Note: the PDK is modified. The flow below ran on IHP SG13G2 with a modified .lib file, in which the cells' delays, pin capacitances and power were randomly rescaled. The results are therefore not those of the original IHP SG13G2. The other PDK files (.lef, .gds, wire RC) are unchanged.

==> config.mk <==
export PLATFORM = ihp-sg13g2
export DESIGN_NAME = ac_motor_ramp_control
export DESIGN_NICKNAME = d
export VERILOG_FILES = /design/src/rtl/ac_motor_ramp_control.sv
export SDC_FILE = /design/constraint.sdc
export NUM_CORES = 1
export LEC_CHECK = 0
export BUFFER_PORTS_ARGS = -buffer_cell sg13g2_buf_1
export CAP_MARGIN = 20
export CORE_MARGIN = 22
export CORE_UTILIZATION = 30
export DETAILED_ROUTE_END_ITERATION = 10
export LIB_FILES = /design/modified/sg13g2_stdcell_typ_1p20V_25C.lib
export SLEW_MARGIN = 40
export SYNTH_ARGS = -nofsm -noshare
export SYNTH_HDL_FRONTEND = slang
export SYNTH_SLANG_ARGS = --single-unit
==> constraint.sdc <==
create_clock -name clk -period 8.2 [get_ports clk]
set_input_delay 0.82 -clock clk [delete_from_list [all_inputs] [get_ports clk]]
set_output_delay 0.82 -clock clk [all_outputs]
set_load 0.01 [all_outputs]
==> src/rtl/ac_motor_ramp_control.sv <==
// Ramp controller for a V/f AC motor drive: ramps the frequency word toward
// a target at a fixed rate and derives a boosted, saturated voltage amplitude.
module ac_motor_ramp_control #(
    parameter int RAMP_DIV = 1000,
    parameter int STEP     = 1,
    parameter int U_BOOST  = 256
) (
    input  logic        clk,
    input  logic        rst,
    input  logic        start,
    input  logic        stop,
    input  logic [11:0] target_freq,
    input  logic        fault,
    input  logic        fault_clr,
    output logic [11:0] frequency,
    output logic [11:0] u_str,
    output logic        pwm_en,
    output logic        at_speed,
    output logic [2:0]  state
);

    typedef enum logic [2:0] {
        IDLE     = 3'd0,
        ACCEL    = 3'd1,
        RUN      = 3'd2,
        DECEL    = 3'd3,
        STOPPING = 3'd4,
        FAULT    = 3'd5
    } state_t;

    localparam logic [15:0] PRESC_MAX = 16'(RAMP_DIV - 1);
    localparam logic [12:0] STEP13    = 13'(STEP);
    localparam logic [11:0] STEP12    = 12'(STEP);
    localparam logic [12:0] BOOST13   = 13'(U_BOOST);
    localparam logic [12:0] U_MAX13   = 13'd4095;

    state_t      cur_state;
    state_t      next_state;
    logic [15:0] presc;
    logic        tick;
    logic [11:0] next_freq;
    logic [12:0] freq13;
    logic [12:0] tgt13;
    logic [12:0] freq_up;
    logic [12:0] u_sum;
    logic [11:0] u_next;
    logic        hold_now;
    logic        hold_next;

    assign freq13    = {1'b0, frequency};
    assign tgt13     = {1'b0, target_freq};
    assign freq_up   = freq13 + STEP13;
    assign u_sum     = freq13 + BOOST13;
    assign u_next    = (u_sum > U_MAX13) ? 12'd4095 : u_sum[11:0];
    assign tick      = (presc == PRESC_MAX);
    assign hold_now  = (cur_state == IDLE) || (cur_state == FAULT);
    assign hold_next = (next_state == IDLE) || (next_state == FAULT);

    assign state    = cur_state;
    assign at_speed = (cur_state == RUN) && (frequency == target_freq);

    // Frequency moves only on prescaler ticks; sums are 13 bits so nothing wraps.
    always_comb begin
        next_freq = frequency;
        if (tick) begin
            case (cur_state)
                ACCEL:    next_freq = (freq_up > tgt13) ? target_freq : freq_up[11:0];
                DECEL:    next_freq = (freq13 >= tgt13 + STEP13) ? (frequency - STEP12) : target_freq;
                STOPPING: next_freq = (freq13 >= STEP13) ? (frequency - STEP12) : 12'd0;
                default:  next_freq = frequency;
            endcase
        end
    end

    // Fault outranks stop, stop outranks start, start outranks target tracking.
    always_comb begin
        next_state = cur_state;
        if (fault) begin
            next_state = FAULT;
        end else begin
            case (cur_state)
                IDLE: begin
                    if (start && !stop && (target_freq != 12'd0))
                        next_state = ACCEL;
                end
                ACCEL: begin
                    if (stop)                          next_state = STOPPING;
                    else if (frequency == target_freq) next_state = RUN;
                    else if (target_freq < frequency)  next_state = DECEL;
                end
                DECEL: begin
                    if (stop)                          next_state = STOPPING;
                    else if (frequency == target_freq) next_state = RUN;
                    else if (target_freq > frequency)  next_state = ACCEL;
                end
                RUN: begin
                    if (stop)                          next_state = STOPPING;
                    else if (target_freq > frequency)  next_state = ACCEL;
                    else if (target_freq < frequency)  next_state = DECEL;
                end
                STOPPING: begin
                    if (frequency == 12'd0) next_state = IDLE;
                end
                FAULT: begin
                    if (fault_clr) next_state = IDLE;
                end
                default: next_state = IDLE;
            endcase
        end
    end

    // Outputs are registered against the next state so a fault zeroes them on the same edge.
    always_ff @(posedge clk) begin
        if (rst) begin
            cur_state <= IDLE;
            frequency <= 12'd0;
            u_str     <= 12'd0;
            pwm_en    <= 1'b0;
            presc     <= 16'd0;
        end else begin
            cur_state <= next_state;
            frequency <= (next_state == FAULT) ? 12'd0 : next_freq;
            u_str     <= hold_next ? 12'd0 : u_next;
            pwm_en    <= !hold_next;
            if (hold_now || hold_next)
                presc <= 16'd0;
            else if (tick)
                presc <= 16'd0;
            else
                presc <= presc + 16'd1;
        end
    end

endmodule

==> ihp-sg13g2_excerpts/config.mk <==
# From ihp-sg13g2/config.mk (excerpt)
# A value set with ?= is a default, which the design's own settings replace.
export DONT_USE_CELLS += \
sg13g2_lgcp_1 \
sg13g2_sighold \
sg13g2_slgcp_1 \
sg13g2_dfrbp_2
export IO_PLACER_V ?= Metal2
export IO_PLACER_H ?= Metal3
export MIN_ROUTING_LAYER    ?= Metal2
export MAX_ROUTING_LAYER    ?= Metal5
==> ihp-sg13g2_excerpts/tech.lef <==
# From ihp-sg13g2/lef/sg13g2_tech.lef (excerpt)
LAYER Metal1
  TYPE ROUTING ;
  DIRECTION HORIZONTAL ;
  PITCH 0.42 ;
  WIDTH 0.16 ;
END Metal1
LAYER Metal2
  TYPE ROUTING ;
  DIRECTION VERTICAL ;
  PITCH 0.48 ;
  WIDTH 0.20 ;
END Metal2
LAYER Metal3
  TYPE ROUTING ;
  DIRECTION HORIZONTAL ;
  PITCH 0.42 ;
  WIDTH 0.20 ;
END Metal3
LAYER Metal4
  TYPE ROUTING ;
  DIRECTION VERTICAL ;
  PITCH 0.48 ;
  WIDTH 0.20 ;
END Metal4
LAYER Metal5
  TYPE ROUTING ;
  DIRECTION HORIZONTAL ;
  PITCH 0.42 ;
  WIDTH 0.20 ;
END Metal5
# From ihp-sg13g2/lef/sg13g2_stdcell.lef (excerpt)
SITE CoreSite
  CLASS CORE ;
  SIZE 0.48 BY 3.78 ;
END CoreSite
==> ihp-sg13g2_excerpts/setRC.tcl <==
# From ihp-sg13g2/setRC.tcl (excerpt)
# kohm/um and pF/um, for estimates until the routed wires are extracted.
set_layer_rc -layer Metal2 -resistance 2.53519E-03 -capacitance 1.69121E-04
set_layer_rc -layer Metal3 -resistance 1.54329E-03 -capacitance 1.82832E-04
set_layer_rc -layer Metal4 -resistance 6.31424E-04 -capacitance 1.66454E-04
set_layer_rc -layer Metal5 -resistance 6.84051E-04 -capacitance 8.57431E-05
set_wire_rc -signal -resistance 2.07259E-03 -capacitance 1.73072E-04
set_wire_rc -clock -resistance 2.48603E-03 -capacitance 1.44812E-04
==> ihp-sg13g2_excerpts/modified/cells.lib <==
/* Modified .lib (not the original IHP SG13G2 values) */
/* Excerpt of the modified library that the flow read. It holds, for a selection of cell families,
   the type with the most instances after synthesis of the first run. It also covers part of the
   worst setup path after layout of the first run. Some of that path's arcs have their delay table,
   with only the index points near the path's slews and loads. The other tables are samples, cut to
   their first index points. Other cells, attributes and tables are omitted. */
/* /design/modified/sg13g2_stdcell_typ_1p20V_25C.lib (modified) */
library (sg13g2_stdcell_typ_1p20V_25C) {
  delay_model : table_lookup;
  capacitive_load_unit (1,pf);
  leakage_power_unit : "1pW";
  time_unit : "1ns";
  voltage_unit : "1V";
  nom_voltage : 1.2;
  power_lut_template (POWER_7x7ds1) {
    variable_1 : input_transition_time;
    variable_2 : total_output_net_capacitance;
  }
  lu_table_template (TIMING_DELAY_7x7ds1) {
    variable_1 : input_net_transition;
    variable_2 : total_output_net_capacitance;
  }
  power_lut_template (passive_POWER_7x1ds1) {
    variable_1 : input_transition_time;
  }
  cell (sg13g2_a21oi_1) {
    area : 9.072;
    cell_leakage_power : 114.477;
    pin (Y) {
      direction : "output";
      function : "!((A1*A2)+B1)";
      timing () {
        related_pin : "A2";
        timing_sense : negative_unate;
        timing_type : combinational;
        cell_rise (TIMING_DELAY_7x7ds1) {
          index_1 ("0.0186, 0.0966");
          index_2 ("0.001, 0.0234");
          values ( \
            "0.104946, 0.356121", \
            "0.158768, 0.419507" \
          );
        }
      }
    }
    pin (A1) {
      direction : "input";
      capacitance : 0.00343587;
      rise_capacitance : 0.00340395;
      fall_capacitance : 0.00346779;
    }
    pin (A2) {
      direction : "input";
      capacitance : 0.00347642;
      rise_capacitance : 0.00352923;
      fall_capacitance : 0.0034236;
    }
    pin (B1) {
      direction : "input";
      capacitance : 0.00328125;
      rise_capacitance : 0.00336163;
      fall_capacitance : 0.00320088;
    }
  }
  cell (sg13g2_and2_1) {
    area : 9.072;
    cell_leakage_power : 111.464;
    pin (X) {
      direction : "output";
      function : "(A*B)";
      timing () {
        related_pin : "A";
        timing_sense : positive_unate;
        timing_type : combinational;
        cell_rise (TIMING_DELAY_7x7ds1) {
          index_1 ("0.0186, 0.0966");
          index_2 ("0.001, 0.0234");
          values ( \
            "0.0828719, 0.168853", \
            "0.123109, 0.210306" \
          );
        }
      }
    }
    pin (A) {
      direction : "input";
      capacitance : 0.00264426;
      rise_capacitance : 0.00264614;
      fall_capacitance : 0.00264237;
    }
    pin (B) {
      direction : "input";
      capacitance : 0.00263756;
      rise_capacitance : 0.00269308;
      fall_capacitance : 0.00258205;
    }
  }
  cell (sg13g2_buf_1) {
    area : 7.2576;
    pin (X) {
      direction : "output";
      function : "A";
      timing () {
        related_pin : "A";
        timing_sense : positive_unate;
        timing_type : combinational;
        cell_rise (TIMING_DELAY_7x7ds1) {
          index_1 ("0.0966, 0.174, 0.3294");
          index_2 ("0.0234, 0.039, 0.0648");
          values ( \
            "0.270103, 0.349104, 0.479089", \
            "0.30911, 0.387961, 0.518165", \
            "0.366894, 0.445597, 0.575213" \
          );
        }
      }
    }
    pin (A) {
      direction : "input";
      capacitance : 0.00314611;
      rise_capacitance : 0.00318689;
      fall_capacitance : 0.00310533;
    }
  }
  cell (sg13g2_buf_2) {
    area : 9.072;
    cell_leakage_power : 121.635;
    pin (X) {
      direction : "output";
      function : "A";
    }
    pin (A) {
      direction : "input";
      capacitance : 0.00364077;
      rise_capacitance : 0.00370157;
      fall_capacitance : 0.00357997;
    }
  }
  cell (sg13g2_dfrbpq_1) {
    area : 48.9888;
    cell_leakage_power : 306.31;
    pin (Q) {
      direction : "output";
      function : "IQ";
      timing () {
        related_pin : "CLK";
        timing_sense : non_unate;
        timing_type : rising_edge;
        cell_rise (TIMING_DELAY_7x7ds1) {
          index_1 ("0.0186, 0.0966");
          index_2 ("0.0234, 0.039");
          values ( \
            "0.316825, 0.378767", \
            "0.371374, 0.433482" \
          );
        }
      }
    }
    pin (CLK) {
      direction : "input";
      capacitance : 0.00279738;
      rise_capacitance : 0.00299904;
      fall_capacitance : 0.0025621;
      internal_power () {
        rise_power (passive_POWER_7x1ds1) {
          index_1 ("0.0186, 0.0966");
          values ( \
            "0.0143608, 0.0138587" \
          );
        }
      }
    }
    pin (D) {
      direction : "input";
      capacitance : 0.00143382;
      rise_capacitance : 0.00142363;
      fall_capacitance : 0.00144402;
    }
    pin (RESET_B) {
      direction : "input";
      capacitance : 0.00513753;
      rise_capacitance : 0.00514756;
      fall_capacitance : 0.00512916;
    }
    ff (IQ,IQN) {
      clear : "RESET_B'";
      clocked_on : "CLK";
      next_state : "D";
    }
  }
  cell (sg13g2_inv_1) {
    area : 5.4432;
    cell_leakage_power : 44.7323;
    pin (Y) {
      direction : "output";
      function : "!(A)";
      timing () {
        related_pin : "A";
        timing_sense : negative_unate;
        timing_type : combinational;
        cell_rise (TIMING_DELAY_7x7ds1) {
          index_1 ("0.0186, 0.0966, 0.174");
          index_2 ("0.001, 0.0234, 0.039");
          values ( \
            "0.0269398, 0.111215, 0.167859", \
            "0.0521818, 0.166866, 0.225768", \
            "0.0647917, 0.210949, 0.27672" \
          );
        }
      }
    }
    pin (A) {
      direction : "input";
      capacitance : 0.00410045;
      rise_capacitance : 0.00417446;
      fall_capacitance : 0.00402647;
    }
  }
  cell (sg13g2_mux2_1) {
    area : 18.144;
    cell_leakage_power : 197.071;
    pin (X) {
      direction : "output";
      function : "(!S*A0)+(S*A1)";
      timing () {
        related_pin : "A0";
        timing_sense : positive_unate;
        timing_type : combinational;
        cell_fall (TIMING_DELAY_7x7ds1) {
          index_1 ("0.3294, 0.6408");
          index_2 ("0.001, 0.0234, 0.039");
          values ( \
            "0.228008, 0.328398, 0.375393", \
            "0.28909, 0.401915, 0.450066" \
          );
        }
      }
    }
    pin (A0) {
      direction : "input";
      capacitance : 0.00325324;
      rise_capacitance : 0.00330292;
      fall_capacitance : 0.00320355;
    }
    pin (A1) {
      direction : "input";
      capacitance : 0.00337499;
      rise_capacitance : 0.00342447;
      fall_capacitance : 0.00332551;
    }
    pin (S) {
      direction : "input";
      capacitance : 0.00590886;
      rise_capacitance : 0.00596301;
      fall_capacitance : 0.00585472;
    }
  }
  cell (sg13g2_nand2_1) {
    area : 7.2576;
    cell_leakage_power : 96.6823;
    pin (Y) {
      direction : "output";
      function : "!(A*B)";
      timing () {
        related_pin : "A";
        timing_sense : negative_unate;
        timing_type : combinational;
        cell_fall (TIMING_DELAY_7x7ds1) {
          index_1 ("0.174, 0.3294");
          index_2 ("0.001, 0.0234, 0.039");
          values ( \
            "0.0828736, 0.253509, 0.340439", \
            "0.105001, 0.324015, 0.425996" \
          );
        }
      }
    }
    pin (A) {
      direction : "input";
      capacitance : 0.00430004;
      rise_capacitance : 0.00436218;
      fall_capacitance : 0.00423789;
    }
    pin (B) {
      direction : "input";
      capacitance : 0.0044374;
      rise_capacitance : 0.00461308;
      fall_capacitance : 0.0042617;
    }
  }
  cell (sg13g2_nor2_1) {
    area : 7.2576;
    cell_leakage_power : 78.7773;
    pin (Y) {
      direction : "output";
      function : "!(A+B)";
      internal_power () {
        related_pin : "B";
        rise_power (POWER_7x7ds1) {
          index_1 ("0.0186, 0.0966");
          index_2 ("0.001, 0.0234, 0.039");
          values ( \
            "0.00242614, 0.00287993, 0.00288265", \
            "0.00233554, 0.00260482, 0.0026434" \
          );
        }
      }
    }
    pin (A) {
      direction : "input";
      capacitance : 0.00380085;
      rise_capacitance : 0.00376523;
      fall_capacitance : 0.00383647;
    }
    pin (B) {
      direction : "input";
      capacitance : 0.00364882;
      rise_capacitance : 0.00374096;
      fall_capacitance : 0.00355668;
    }
  }
  cell (sg13g2_nor4_1) {
    area : 10.8864;
    pin (Y) {
      direction : "output";
      function : "!(A+B+C+D)";
      timing () {
        related_pin : "A";
        timing_sense : negative_unate;
        timing_type : combinational;
        cell_rise (TIMING_DELAY_7x7ds1) {
          index_1 ("0.0186, 0.0966, 0.174");
          index_2 ("0.001, 0.0234, 0.039");
          values ( \
            "0.162218, 0.535643, 0.792358", \
            "0.197625, 0.572142, 0.829507", \
            "0.221217, 0.599175, 0.857049" \
          );
        }
      }
    }
    pin (A) {
      direction : "input";
      capacitance : 0.00373344;
      rise_capacitance : 0.0036905;
      fall_capacitance : 0.00377636;
    }
    pin (B) {
      direction : "input";
      capacitance : 0.00375375;
      rise_capacitance : 0.00374234;
      fall_capacitance : 0.00376515;
    }
    pin (C) {
      direction : "input";
      capacitance : 0.00371541;
      rise_capacitance : 0.00373271;
      fall_capacitance : 0.0036981;
    }
    pin (D) {
      direction : "input";
      capacitance : 0.00354074;
      rise_capacitance : 0.00365557;
      fall_capacitance : 0.00342591;
    }
  }
  cell (sg13g2_o21ai_1) {
    area : 9.072;
    cell_leakage_power : 110.177;
    pin (Y) {
      direction : "output";
      function : "!((A1+A2)*B1)";
      timing () {
        related_pin : "A1";
        timing_sense : negative_unate;
        timing_type : combinational;
        cell_rise (TIMING_DELAY_7x7ds1) {
          index_1 ("0.0186, 0.0966, 0.174");
          index_2 ("0.001, 0.0234, 0.039");
          values ( \
            "0.0989254, 0.330968, 0.489856", \
            "0.141115, 0.378927, 0.538235", \
            "0.168548, 0.419972, 0.579863" \
          );
        }
      }
    }
    pin (A1) {
      direction : "input";
      capacitance : 0.00428187;
      rise_capacitance : 0.00439951;
      fall_capacitance : 0.00416423;
    }
    pin (A2) {
      direction : "input";
      capacitance : 0.00424256;
      rise_capacitance : 0.00447998;
      fall_capacitance : 0.00400515;
    }
    pin (B1) {
      direction : "input";
      capacitance : 0.00407623;
      rise_capacitance : 0.00419052;
      fall_capacitance : 0.00396194;
    }
  }
  cell (sg13g2_or2_1) {
    area : 9.072;
    cell_leakage_power : 74.6817;
    pin (X) {
      direction : "output";
      function : "(A+B)";
      timing () {
        related_pin : "A";
        timing_sense : positive_unate;
        timing_type : combinational;
        cell_rise (TIMING_DELAY_7x7ds1) {
          index_1 ("0.0186, 0.0966");
          index_2 ("0.001, 0.0234, 0.039");
          values ( \
            "0.0670764, 0.145586, 0.197271", \
            "0.111301, 0.190433, 0.242182" \
          );
        }
      }
    }
    pin (A) {
      direction : "input";
      capacitance : 0.00293781;
      rise_capacitance : 0.00292657;
      fall_capacitance : 0.00294905;
    }
    pin (B) {
      direction : "input";
      capacitance : 0.00273357;
      rise_capacitance : 0.00279526;
      fall_capacitance : 0.00267187;
    }
  }
  cell (sg13g2_tiehi) {
    area : 7.2576;
    cell_leakage_power : 34.8397;
    pin (L_HI) {
      direction : "output";
      function : "1";
    }
  }
  cell (sg13g2_xor2_1) {
    area : 14.5152;
    cell_leakage_power : 129.372;
    pin (X) {
      direction : "output";
      function : "(A^B)";
      timing () {
        related_pin : "A";
        timing_sense : non_unate;
        timing_type : combinational;
        cell_fall (TIMING_DELAY_7x7ds1) {
          index_1 ("0.3294, 0.6408, 1.263");
          index_2 ("0.001, 0.0234, 0.039");
          values ( \
            "0.136619, 0.301305, 0.38746", \
            "0.177883, 0.397461, 0.502771", \
            "0.231834, 0.539789, 0.676514" \
          );
        }
      }
      internal_power () {
        related_pin : "B";
        rise_power (POWER_7x7ds1) {
          index_1 ("0.0186, 0.0966");
          index_2 ("0.001, 0.0234, 0.039");
          values ( \
            "0.00675361, 0.00635567, 0.00614993", \
            "0.00609129, 0.00603853, 0.00590561" \
          );
        }
      }
    }
    pin (A) {
      direction : "input";
      capacitance : 0.00700923;
      rise_capacitance : 0.00709265;
      fall_capacitance : 0.00692579;
    }
    pin (B) {
      direction : "input";
      capacitance : 0.00626544;
      rise_capacitance : 0.00636446;
      fall_capacitance : 0.00616643;
    }
  }
}
The following results are with the modified .lib, not the original.
# [Use of the excerpt's cells after synthesis of the first run]
[synth_cells_by_type] cell="dfrbpq_1" count=44 area_um2=2155.5
[synth_cells_by_type] cell="nor2_1" count=36 area_um2=261.3
[synth_cells_by_type] cell="o21ai_1" count=27 area_um2=244.9
[synth_cells_by_type] cell="inv_1" count=25 area_um2=136.1
[synth_cells_by_type] cell="nand2_1" count=24 area_um2=174.2
[synth_cells_by_type] cell="a21oi_1" count=23 area_um2=208.7
[synth_cells_by_type] cell="xor2_1" count=21 area_um2=304.8
[synth_cells_by_type] cell="nor4_1" count=9 area_um2=98.0
[synth_cells_by_type] cell="and2_1" count=8 area_um2=72.6
[synth_cells_by_type] cell="buf_2" count=8 area_um2=72.6
[synth_cells_by_type] cell="buf_1" count=8 area_um2=58.1
[synth_cells_by_type] cell="mux2_1" count=4 area_um2=72.6
[synth_cells_by_type] cell="or2_1" count=2 area_um2=18.1
[synth_cells_by_type] cell="tiehi" count=1 area_um2=7.3
[synth_cells_by_type] cell="types not in the excerpt (17)" count=114 area_um2=1342.3
[synth_cells_by_type] cell="total" count=354 area_um2=5226.9

# [Slew, load and delay along the final worst setup path of the first run]
# With extracted wires. A load is pins plus wire; the timer also models wire resistance, so a delay can differ from the table's value at that load.
[layout_path_start] path_kind="register to register" launch_clock_arrival_ns=0.5066
[layout_path_arcs] cell="dfrbpq_1" arc="CLK to Q" edges="rise to rise" wire_delay_in_ns=0.0000 input_slew_ns=0.0965 fanout=4 load_cap_pF=0.0245 cell_delay_ns=0.3754 t_out_ns=0.8820
[layout_path_arcs] cell="buf_1" arc="A to X" edges="rise to rise" wire_delay_in_ns=0.0004 input_slew_ns=0.1506 fanout=6 load_cap_pF=0.0480 cell_delay_ns=0.4209 t_out_ns=1.3033
[layout_path_arcs] cell="xor2_1" arc="A to X" edges="rise to fall" wire_delay_in_ns=0.0002 input_slew_ns=0.3622 fanout=1 load_cap_pF=0.0049 cell_delay_ns=0.1707 t_out_ns=1.4742
[layout_path_arcs] cell="nor4_1" arc="A to Y" edges="fall to rise" wire_delay_in_ns=0.0000 input_slew_ns=0.1025 fanout=2 load_cap_pF=0.0211 cell_delay_ns=0.5348 t_out_ns=2.0090
[layout_path_arcs] cell="nand3_1" arc="B to Y" edges="rise to fall" wire_delay_in_ns=0.0005 input_slew_ns=0.5550 fanout=5 load_cap_pF=0.0296 cell_delay_ns=0.5251 t_out_ns=2.5347
[layout_path_arcs] cell="mux2_1" arc="A0 to X" edges="fall to fall" wire_delay_in_ns=0.0004 input_slew_ns=0.4055 fanout=1 load_cap_pF=0.0039 cell_delay_ns=0.2561 t_out_ns=2.7912
[layout_path_arcs] cell="a21oi_1" arc="A2 to Y" edges="fall to rise" wire_delay_in_ns=0.0000 input_slew_ns=0.0631 fanout=2 load_cap_pF=0.0095 cell_delay_ns=0.2327 t_out_ns=3.0239
[layout_path_arcs] cell="nand2_1" arc="A to Y" edges="rise to fall" wire_delay_in_ns=0.0001 input_slew_ns=0.2539 fanout=1 load_cap_pF=0.0040 cell_delay_ns=0.1205 t_out_ns=3.1445
[layout_path_arcs] cell="a22oi_1" arc="B2 to Y" edges="fall to rise" wire_delay_in_ns=0.0000 input_slew_ns=0.0904 fanout=7 load_cap_pF=0.0333 cell_delay_ns=0.5174 t_out_ns=3.6620
[layout_path_arcs] cell="nand3b_1" arc="A_N to Y" edges="rise to rise" wire_delay_in_ns=0.0002 input_slew_ns=0.5893 fanout=4 load_cap_pF=0.0233 cell_delay_ns=0.3087 t_out_ns=3.9708
[layout_path_arcs] cell="buf_1" arc="A to X" edges="rise to rise" wire_delay_in_ns=0.0003 input_slew_ns=0.2122 fanout=6 load_cap_pF=0.0298 cell_delay_ns=0.3553 t_out_ns=4.3264
[layout_path_arcs] cell="buf_1" arc="A to X" edges="rise to rise" wire_delay_in_ns=0.0003 input_slew_ns=0.2316 fanout=8 load_cap_pF=0.0457 cell_delay_ns=0.4427 t_out_ns=4.7695
[layout_path_arcs] cell="nor2_1" arc="A to Y" edges="rise to fall" wire_delay_in_ns=0.0004 input_slew_ns=0.3463 fanout=1 load_cap_pF=0.0055 cell_delay_ns=0.1596 t_out_ns=4.9295
[layout_capture] arrival_time_ns=4.9295 required_time_ns=8.5181 setup_slack_ns=3.5885

The following results are with the modified .lib, not the original.
==> results.yml, run 1 <==
placement:
  place_area_sq_um: 5800
  numPortBuffers: 46
  dpl.hpwl_mm: 9.44
  gp_congestion: 0.529
routing:
  drc_errors: 0
  drtIter0Drc: 158
  drtAntennaViolNets: 0
  wl_per_cell_um: 25.5
  dr.pass1.iters: 4
  vias_per_cell: 6.03
  vias: 2745
  wl_mm: 11.6
global_routing:
  grt_pass1_wl_mm: 18.1
  grt_start_max_net_pins: 9
  grt_overflow: 0
  grt_usage_pct: 5.20
  grt_pass1_vias: 2741
  antenna_found_initial: 0
hold_path:
  hold_path_end: "presc[0]$_SDFF_PP0_"
  whs_path_depth: 1
  hold_class: "flip-flop to flip-flop"
  hp-start: "presc[0]$_SDFF_PP0_"
sta:
  fin_crit_sh_pct: 56.2
  hold_violations: 0
  setup_viol: 0
  relSlewSlack_pct: 66.8
  tns_ns: 0
  drv_fanout: 0
  max_clock_freq_mhz: 217
  tightest_slew_ns: 0.833
  grt_setup_unrepaired: "no"
  clock_skew_ns: 0.0149
  drv_slew: 0
  finalCriticalPeriod_ns: 4.61
run_status:
  status: "complete, no violations"
power_and_ir_drop:
  combPwrFrac_pct: 4.8
  pwr-share-clk_pct: 20.4
  swShare_pct: 14.0
  p_total_mw: 0.502
  p_per_area_nw_per_um2: 84.1
  power_switching_mw: 0.0702
  p_leak_nw: 429
  internal_power_mw: 0.431
  pwr-share-seq_pct: 74.7
  ir_worst_vdd_mv: 0.583
clocking:
  numClockSinks: 44
  htree_levels: 3
  cts_resized: 0
  clkTransAtPathRegs_ns: 0.10
  clockBufferDepth: 2
  clock_latency_ns: 0.51
  postCtsSetupBuffers: 0
  cts-buffers-inserted: 9
  tritoncts: "done"
  cts_hold_buf: 0
  cts_root_buf: "buf_4"
worst_setup_path:
  critPathRequiredTime_ns: 8.52
  crit_type: "flip-flop to flip-flop"
  startpoint: "frequency[6]$_SDFFE_PP0P_"
  ff2ff_setup_slack_ns: 3.59
  crit_fanout: 8
  r2r-start: "frequency[6]$_SDFFE_PP0P_"
  arrival_ns: 4.93
  r2r_cells: 12
  worst_setup_path_start_kind: "flip-flop"
  crit_path_end_kind: "flip-flop"
  r2r_end: "presc[2]$_SDFF_PP0_"
floorplanning:
  pin_count: 47
  die_w_um: 176
  start_util_pct: 30.9
  tapCellCount: 0
  die_h_um: 176
  core_sq_um: 16900
  dieArea_sq_um: 31000
  num_rows: 34
layout:
  design_area_sq_um: 5960
  antenna_cells: 0
  layout.nets: 471
  layout-drive-gt1-share_pct: 2.86
  mostFrequentLayoutCells: "68 x buf_1, 44 x dfrbpq_1, 44 x tiehi, 36 x nor2_1, 27 x o21ai_1"
  final_common_cell: "buf_1"
  area_delta_synth_final_pct: 14.1
yosys:
  syn_area_per_cell_sq_um: 14.8
  ys.flop_type: "dfrbpq_1"
  netlist_instances: 354
  yosys_warnings: 1
  synth.ff_latch_count: 44
  synth_seq_area_share_pct: 41.2
  syn_area_sq_um: 5230
  synth.distinct_cells: 31
job:
  cap_violations: 0
==> power groups by stage <==
stage                     clock (mW)  combinational [mW]  sequential (mW)
after floorplan                    0              0.0154            0.385
after global placement             0              0.0233            0.385
after detailed placement           0              0.0238            0.385
after CTS                      0.106              0.0239            0.374
after global routing           0.115              0.0267            0.374
final                          0.103              0.0243            0.375
==> flip-flops by register name, indices dropped and copies added, names as in the netlist <==
signal / cells
presc: 16
frequency: 12
u_str: 12
state: 3
pwm_en: 1
==> critical path, cell delays in order (launching register included) <==
cell      delay, ns
dfrbpq_1       0.38
buf_1          0.42
xor2_1         0.17
nor4_1         0.53
nand3_1        0.53
mux2_1         0.26
a21oi_1        0.23
nand2_1        0.12
a22oi_1        0.52
nand3b_1       0.31
buf_1          0.36
buf_1          0.44
nor2_1         0.16
==> stage by stage <==
stage	std cells	utilization, %	setup slack [ns]	hold WS (ns)
3_3_place_gp	442	34.3	3.51	0.454
3_5_place_dp	442	34.3	3.42	0.464
6_report	455	35.3	3.59	0.501
5_1_grt	455	35.3	3.32	0.532
4_1_cts	455	35.3	3.68	0.502
2_1_floorplan	397	-	4.90	0.419
==> final cells by class <==
class | count | area, sq um
Sequential cell | 44 | 2160
Timing Repair Buffer | 64 | 464
Tie cell | 44 | 319
Multi-Input combinational cell | 265 | 2730
Clock buffer | 13 | 160
Inverter | 25 | 136
Fill cell | 1134 | 10900
==> how the worst max path moves through the flow <==
stage                                       to  slack (ns)  depth (start not counted)
after floorplan           presc[14]$_SDFF_PP0_        4.90                         11
after global placement     presc[2]$_SDFF_PP0_        3.51                         12
after detailed placement   presc[2]$_SDFF_PP0_        3.42                         12
after CTS                  presc[2]$_SDFF_PP0_        3.68                         12
after global routing       presc[2]$_SDFF_PP0_        3.32                         12
final                      presc[2]$_SDFF_PP0_        3.59                         12
==> cells in the mapped netlist, types with 6 or more instances <==
| master | n | area [sq um] |
|---|---|---|
| inv_1 | 25 | 136 |
| a22oi_1 | 9 | 97.6 |
| nor2_1 | 36 | 261 |
| nand3_1 | 17 | 154 |
| nand2b_1 | 14 | 127 |
| and3_1 | 6 | 76.2 |
| xnor2_1 | 15 | 218 |
| o21ai_1 | 27 | 245 |
| buf_1 | 8 | 58.1 |
| nor4_1 | 9 | 98.0 |
| buf_2 | 8 | 72.6 |
| xor2_1 | 21 | 305 |
| nand4_1 | 13 | 142 |
| dfrbpq_1 | 44 | 2160 |
| a21oi_1 | 23 | 209 |
| nor3_1 | 10 | 90.7 |
| a221oi_1 | 6 | 87.1 |
| and2_1 | 8 | 72.6 |
| nand2_1 | 24 | 174 |
==> routing by layer <==
metal   vias up  global-route usage, %  routed length, um
Metal5        -                      0                 27
Metal4        2                      0                455
Metal3       83                   8.33               5310
Metal2     1252                   13.0               5810
Metal1     1408                      -                  -
==> logic make-up (layout without fill, tap and decap cells) <==
group / count (synthesis) / after routing / share of synthesized area [%]
AND/OR/NAND/NOR: 155 / 155 / 27.4
buffers and inverters: 44 / 102 / 6.46
flip-flops: 44 / 44 / 41.2
other: 1 / 44 / 0.139
AO/OA/AOI/OAI: 70 / 70 / 13.4
XOR/XNOR: 36 / 36 / 10.0
multiplexers: 4 / 4 / 1.39
(Power assumes the default switching activity.)
==> run 2: changes to the inputs <==
--- a/config.mk
+++ b/config.mk
@@ -5,6 +5,7 @@
 export SDC_FILE = /design/constraint.sdc
 export NUM_CORES = 1
 export LEC_CHECK = 0
+export ABC_AREA = 1
 export BUFFER_PORTS_ARGS = -buffer_cell sg13g2_buf_1
 export CAP_MARGIN = 20
 export CORE_MARGIN = 22
==> constraint.sdc (replaced) <==
create_clock -name clk -period 4.1 [get_ports clk]
set_input_delay 0.41 -clock clk [delete_from_list [all_inputs] [get_ports clk]]
set_output_delay 0.41 -clock clk [all_outputs]
set_load 0.01 [all_outputs]
The following results are with the modified .lib, not the original.
==> results.yml, run 2 <==
yosys:
  syn_area_per_cell_sq_um: 12.5
  ys.flop_type: "dfrbpq_1"
  ys_top_cells_by_count: "93 x nand2_1, 65 x nor2_1, 63 x inv_1"
  synth_seq_area_share_pct: 40.7
  yosys_warnings: 1
  netlist_instances: 423
  synth.ff_latch_count: 44
  synth.distinct_cells: 27
  netlist.area_leader.share_pct: 40.7
  yosysTopAreaCell: "dfrbpq_1"
  synth_area_leaders: "dfrbpq_1 41%, nand2_1 13%, nor2_1 8.9%"
  syn_area_sq_um: 5300
  yosysMostFrequentCell: "nand2_1"
layout:
  largest_reg_flops: 16
  antenna_cells: 0
  layout.nets: 548
  top_register: "presc"
  mostFrequentLayoutCells: "93 x nand2_1, 65 x nor2_1, 64 x buf_1, 63 x inv_1"
  reg_top3: "presc (16), frequency (12), u_str (12)"
  area_delta_synth_final_pct: 15.6
  fin_cells: 532
  design_area_sq_um: 6130
  final_common_cell: "nand2_1"
  final_util_pct: 36.0
  layout-drive-gt1-share_pct: 3.76
routing:
  drc_errors: 0
  drtAntennaViolNets: 0
  vias: 2741
  dr.pass1.iters: 4
  wl_metal3_mm: 4.74
  drtIter0Drc: 149
  wl_per_cell_um: 20.6
  vias_per_cell: 5.15
  wl_metal4_um: 403
  wl_metal2_mm: 5.81
  wl_mm: 10.9
clocking:
  cts_root_buf: "buf_4"
  clockBufferDepth: 2
  htree_levels: 3
  cts-buffers-inserted: 9
  tritoncts: "done"
  cts_hold_buf: 0
  cts_resized: 0
  clkTransAtPathRegs_ns: 0.11
  numClockSinks: 44
  clock_latency_ns: 0.51
  postCtsSetupBuffers: 0
sta:
  hold_violations: 0
  tns_ns: 0
  drv_slew: 0
  tightest_slew_ns: 0.603
  setup_viol: 0
  finalCriticalPeriod_ns: 3.29
  grt_setup_unrepaired: "no"
  relSlewSlack_pct: 75.9
  fin_crit_sh_pct: 80.2
  clock_skew_ns: 0.0243
  drv_fanout: 0
  max_clock_freq_mhz: 304
global_routing:
  grt_usage_pct: 4.86
  grt_pass1_vias: 2721
  grt_start_max_net_pins: 9
  antenna_found_initial: 0
  grt_pass1_wl_mm: 17.1
  grt_overflow: 0
power_and_ir_drop:
  internal_power_mw: 0.864
  p_leak_nw: 427
  combPwrFrac_pct: 5.7
  pwr-share-clk_pct: 20.5
  p_per_area_nw_per_um2: 166
  pwr-share-seq_pct: 73.8
  swShare_pct: 14.8
  power_switching_mw: 0.150
  ir_worst_vdd_mv: 2.96
floorplanning:
  die_h_um: 177
  tapCellCount: 0
  dieArea_sq_um: 31300
  start_util_pct: 31.1
  core_sq_um: 17000
  pin_count: 47
  die_w_um: 177
  num_rows: 34
worst_setup_path:
  slowest_stage: "dfrbpq_1"
  worst_setup_path_start_kind: "flip-flop"
  slowest_delay_ns: 0.49
  critical_path.top_delay_family: "simple AND/OR/NAND/NOR gates"
  crit_path_end_kind: "flip-flop"
  crit_type: "flip-flop to flip-flop"
  path_cells: "inv_1 -> nand2_1 -> nand2_1 -> nor2_1 -> nand2_1 -> nor2_1 -> nand2_1 -> nand3_1 -> nor2_1 -> nor2_1 -> nand2_1 -> inv_1 -> nand2_1 -> o21ai_1 -> nor2_1 -> nor2_1"
  arrival_ns: 3.60
  crit_buf_inv: 2
  critPathRequiredTime_ns: 4.41
  crit_fanout: 8
placement:
  dp_cells: 519
  dpl.hpwl_mm: 8.99
  place_area_sq_um: 5970
  gp_congestion: 0.494
  numPortBuffers: 46
job:
  cap_violations: 0
hold_path:
  hold_class: "input port to flip-flop"
run_status:
  status: "complete, no violations"
-- run 2: changes by cell type after synthesis, moves of 13 or more --
cell,change
nor2b_1,+16
xor2_1,-13
nor2_1,+29
inv_1,+38
a21oi_1,-16
nand2_1,+69
-- run 2: layout make-up --
type	instances	area (sq um)
Tie cell	44	319
Fill cell	1170	10900
Sequential cell	44	2160
Clock buffer	13	160
Timing Repair Buffer	60	435
Inverter	66	365
Multi-Input combinational cell	305	2690
-- run 2: path summary, 6_finish.rpt --
kind	from	cells past startpoint	slack (ns)	to
setup reg to reg	frequency[6]$_SDFFE_PP0P_	16	0.81	frequency[10]$_SDFFE_PP0P_
setup / recovery	frequency[6]$_SDFFE_PP0P_	16	0.81	frequency[10]$_SDFFE_PP0P_
hold / removal	rst	2	0.28	state[2]$_SDFF_PP0_
hold reg to reg	presc[8]$_SDFF_PP0_	2	0.53	presc[8]$_SDFF_PP0_
-- run 2: metal layers --
metal / GRT usage (%) / vias up / share of wire, %
Metal1: - / 1505 / -
Metal2: 12.3 / 1165 / 53
Metal3: 7.59 / 69 / 43
Metal4: 0.145 / 2 / 3.7
Metal5: 0 / - / 0.018
-- run 2: per-stage QoR --
stage | worst slack [ns] | hold slack, ns | power, mW
2_1_floorplan | 1.45 | 0.473 | 0.809
3_3_place_gp | 0.847 | 0.496 | 0.825
3_5_place_dp | 0.794 | 0.498 | 0.826
4_1_cts | 0.842 | 0.264 | 1.02
5_1_grt | 0.351 | 0.263 | 1.04
6_report | 0.810 | 0.282 | 1.01
-- run 2: power groups by stage --
stage / combinational (mW) / sequential [mW] / clock (mW)
floorplan: 0.0394 / 0.770 / 0
global placement: 0.0557 / 0.769 / 0
detailed placement: 0.0567 / 0.769 / 0
CTS: 0.0569 / 0.748 / 0.218
global route: 0.0643 / 0.748 / 0.233
finish: 0.0575 / 0.749 / 0.208
-- run 2: kinds of logic after synthesis --
logic type | synth area share [%]
simple gates | 35.5
buf+inv | 8.42
flops | 40.7
compound gates | 7.09
xor+xnor | 8.22
other cells | 0.137
==> run 3: changes to the inputs <==
==> constraint.sdc (replaced) <==
create_clock -name clk -period 2.85 [get_ports clk]
set_input_delay 0.285 -clock clk [delete_from_list [all_inputs] [get_ports clk]]
set_output_delay 0.285 -clock clk [all_outputs]
set_load 0.01 [all_outputs]
The following results are with the modified .lib, not the original.
==> results.yml, run 3 (synthesis gave the netlist of run 2 again) <==
run_status:
  status: "complete, no violations"
worst_setup_path:
  critPathRequiredTime_ns: 3.17
  worst_setup_path_start_kind: "flip-flop"
  crit_path_end_kind: "flip-flop"
  r2r-start: "frequency[6]$_SDFFE_PP0P_"
  startpoint: "frequency[6]$_SDFFE_PP0P_"
  crit_fanout: 6
  crit_type: "flip-flop to flip-flop"
  arrival_ns: 3.05
power_and_ir_drop:
  p_per_area_nw_per_um2: 220
  ir_worst_vdd_mv: 2.49
  p_leak_nw: 408
layout:
  layout-drive-gt1-share_pct: 11.5
  design_area_sq_um: 6710
  area_delta_synth_final_pct: 26.6
  fin_cells: 585
  final_common_cell: "buf_1"
  n_fill_cell: 1170
  reg_top3: "presc (16), frequency (12), u_str (12)"
  top_register: "presc"
  final_util_pct: 39.4
  largest_reg_flops: 16
  mostFrequentLayoutCells: "107 x buf_1, 85 x nand2_1, 61 x inv_1, 54 x nor2_1, 44 x tiehi"
  antenna_cells: 0
  layout.nets: 601
floorplanning:
  dieArea_sq_um: 31300
  core_sq_um: 17000
  num_rows: 34
  tapCellCount: 0
  die_w_um: 177
  pin_count: 47
  die_h_um: 177
  start_util_pct: 31.1
sta:
  relSlewSlack_pct: 84.5
  tightest_slew_ns: 0.390
  grt_setup_unrepaired: "yes"
  max_clock_freq_mhz: 366
  drv_slew: 0
  hold_violations: 0
  clock_skew_ns: 0.0204
  finalCriticalPeriod_ns: 2.73
  drv_fanout: 0
  fin_crit_sh_pct: 95.8
  setup_viol: 0
routing:
  wl_metal3_mm: 4.79
  drtIter0Drc: 116
  wl_metal4_um: 303
  wl_per_cell_um: 19.2
  drtAntennaViolNets: 0
  drc_errors: 0
  vias: 2887
  dr.pass1.iters: 4
  wl_mm: 11.2
  vias_per_cell: 4.94
  wl_metal2_mm: 6.16
clocking:
  clock_latency_ns: 0.52
  cts_root_buf: "buf_4"
  clkTransAtPathRegs_ns: 0.11
  tritoncts: "done"
  htree_levels: 3
  numClockSinks: 44
  cts-buffers-inserted: 9
  clockBufferDepth: 2
job:
  cap_violations: 0
placement:
  place_area_sq_um: 6310
  dpl.hpwl_mm: 9.23
  dp_cells: 562
  gp_congestion: 0.492
  numPortBuffers: 46
hold_path:
  hold_class: "input port to flip-flop"
  hp-start: "rst"
global_routing:
  top_usage_layer: "Metal2"
  grt_pass1_vias: 2866
  grt_overflow: 0
  grt_usage_pct: 4.95
  antenna_found_initial: 0
  use_metal4_pct: 0
  use_metal3_pct: 7.71
  groute.layer.metal2.usage_pct: 12.7
  grt_pass1_wl_mm: 17.4
  grt_start_max_net_pins: 9
run 3: changes by cell type in the layout (fill, tap and decap cells not counted), sizes merged:
| cell | delta |
|---|---|
| buf | +53 |
run 3: worst max-delay path: stages, from the launching register on:
cell	delay [ns]
dfrbpq_2	0.33
inv_1	0.08
nand2_1	0.08
nand2_1	0.09
nor2_2	0.10
nand2_1	0.07
nand2_1	0.10
nand2_1	0.07
nand3_1	0.29
nor2_2	0.25
a21oi_1	0.16
nand2_1	0.13
nand2_2	0.10
nand2_2	0.12
nand2_2	0.19
buf_8	0.26
nor2b_1	0.10
run 3: worst paths after layout:
kind | endpoint | slack [ns] | depth (start not counted)
hold / removal | state[2]$_SDFF_PP0_ | 0.07 | 2
setup reg to reg | presc[10]$_SDFF_PP0_ | 0.12 | 16
setup / recovery | presc[10]$_SDFF_PP0_ | 0.12 | 16
hold reg to reg | presc[15]$_SDFF_PP0_ | 0.53 | 2
run 3: what timing repair did:
item                                   4_1_cts  5_1_grt
endpoints found under the hold margin        0        0
gates resized for setup                      5       42
pin swaps                                    2        8
hold buffers                                 0        0
setup endpoints to repair                   35       41
setup buffers                                1        9
run 3: cell type report:
type / instances / area (sq um) / area share (%)
timing repair buffer: 113 / 887 / 13.2
sequential: 44 / 2180 / 32.4
inverter: 66 / 368 / 5.49
clock buffer: 13 / 160 / 2.38
multi-input combinational: 305 / 2800 / 41.7
tie: 44 / 319 / 4.76
run 3: power breakdown:
part | internal, mW | switching (mW) | total, mW
registers | 1.08 | 0.00301 | 1.08
logic | 0.0347 | 0.0620 | 0.0968
clock network | 0.143 | 0.160 | 0.304
run 3: routing by layer:
layer | share of wire (%) | up-vias
Metal2 | 55 | 1221
Metal4 | 2.7 | 0
Metal1 | - | 1614
Metal5 | 0 | -
Metal3 | 43 | 52
run 3: metrics by stage:
step | hold slack [ns] | total power, mW | worst slack (ns) | setup TNS (ns)
global placement | 0.491 | 1.19 | -0.0598 | -0.541
floorplan | 0.367 | 1.16 | 0.199 | 0
global route | 0.0576 | 1.52 | -0.0686 | -0.737
CTS | 0.0531 | 1.48 | 0.0337 | 0
finish | 0.0731 | 1.48 | 0.121 | 0
detailed placement | 0.501 | 1.19 | -0.142 | -2.75
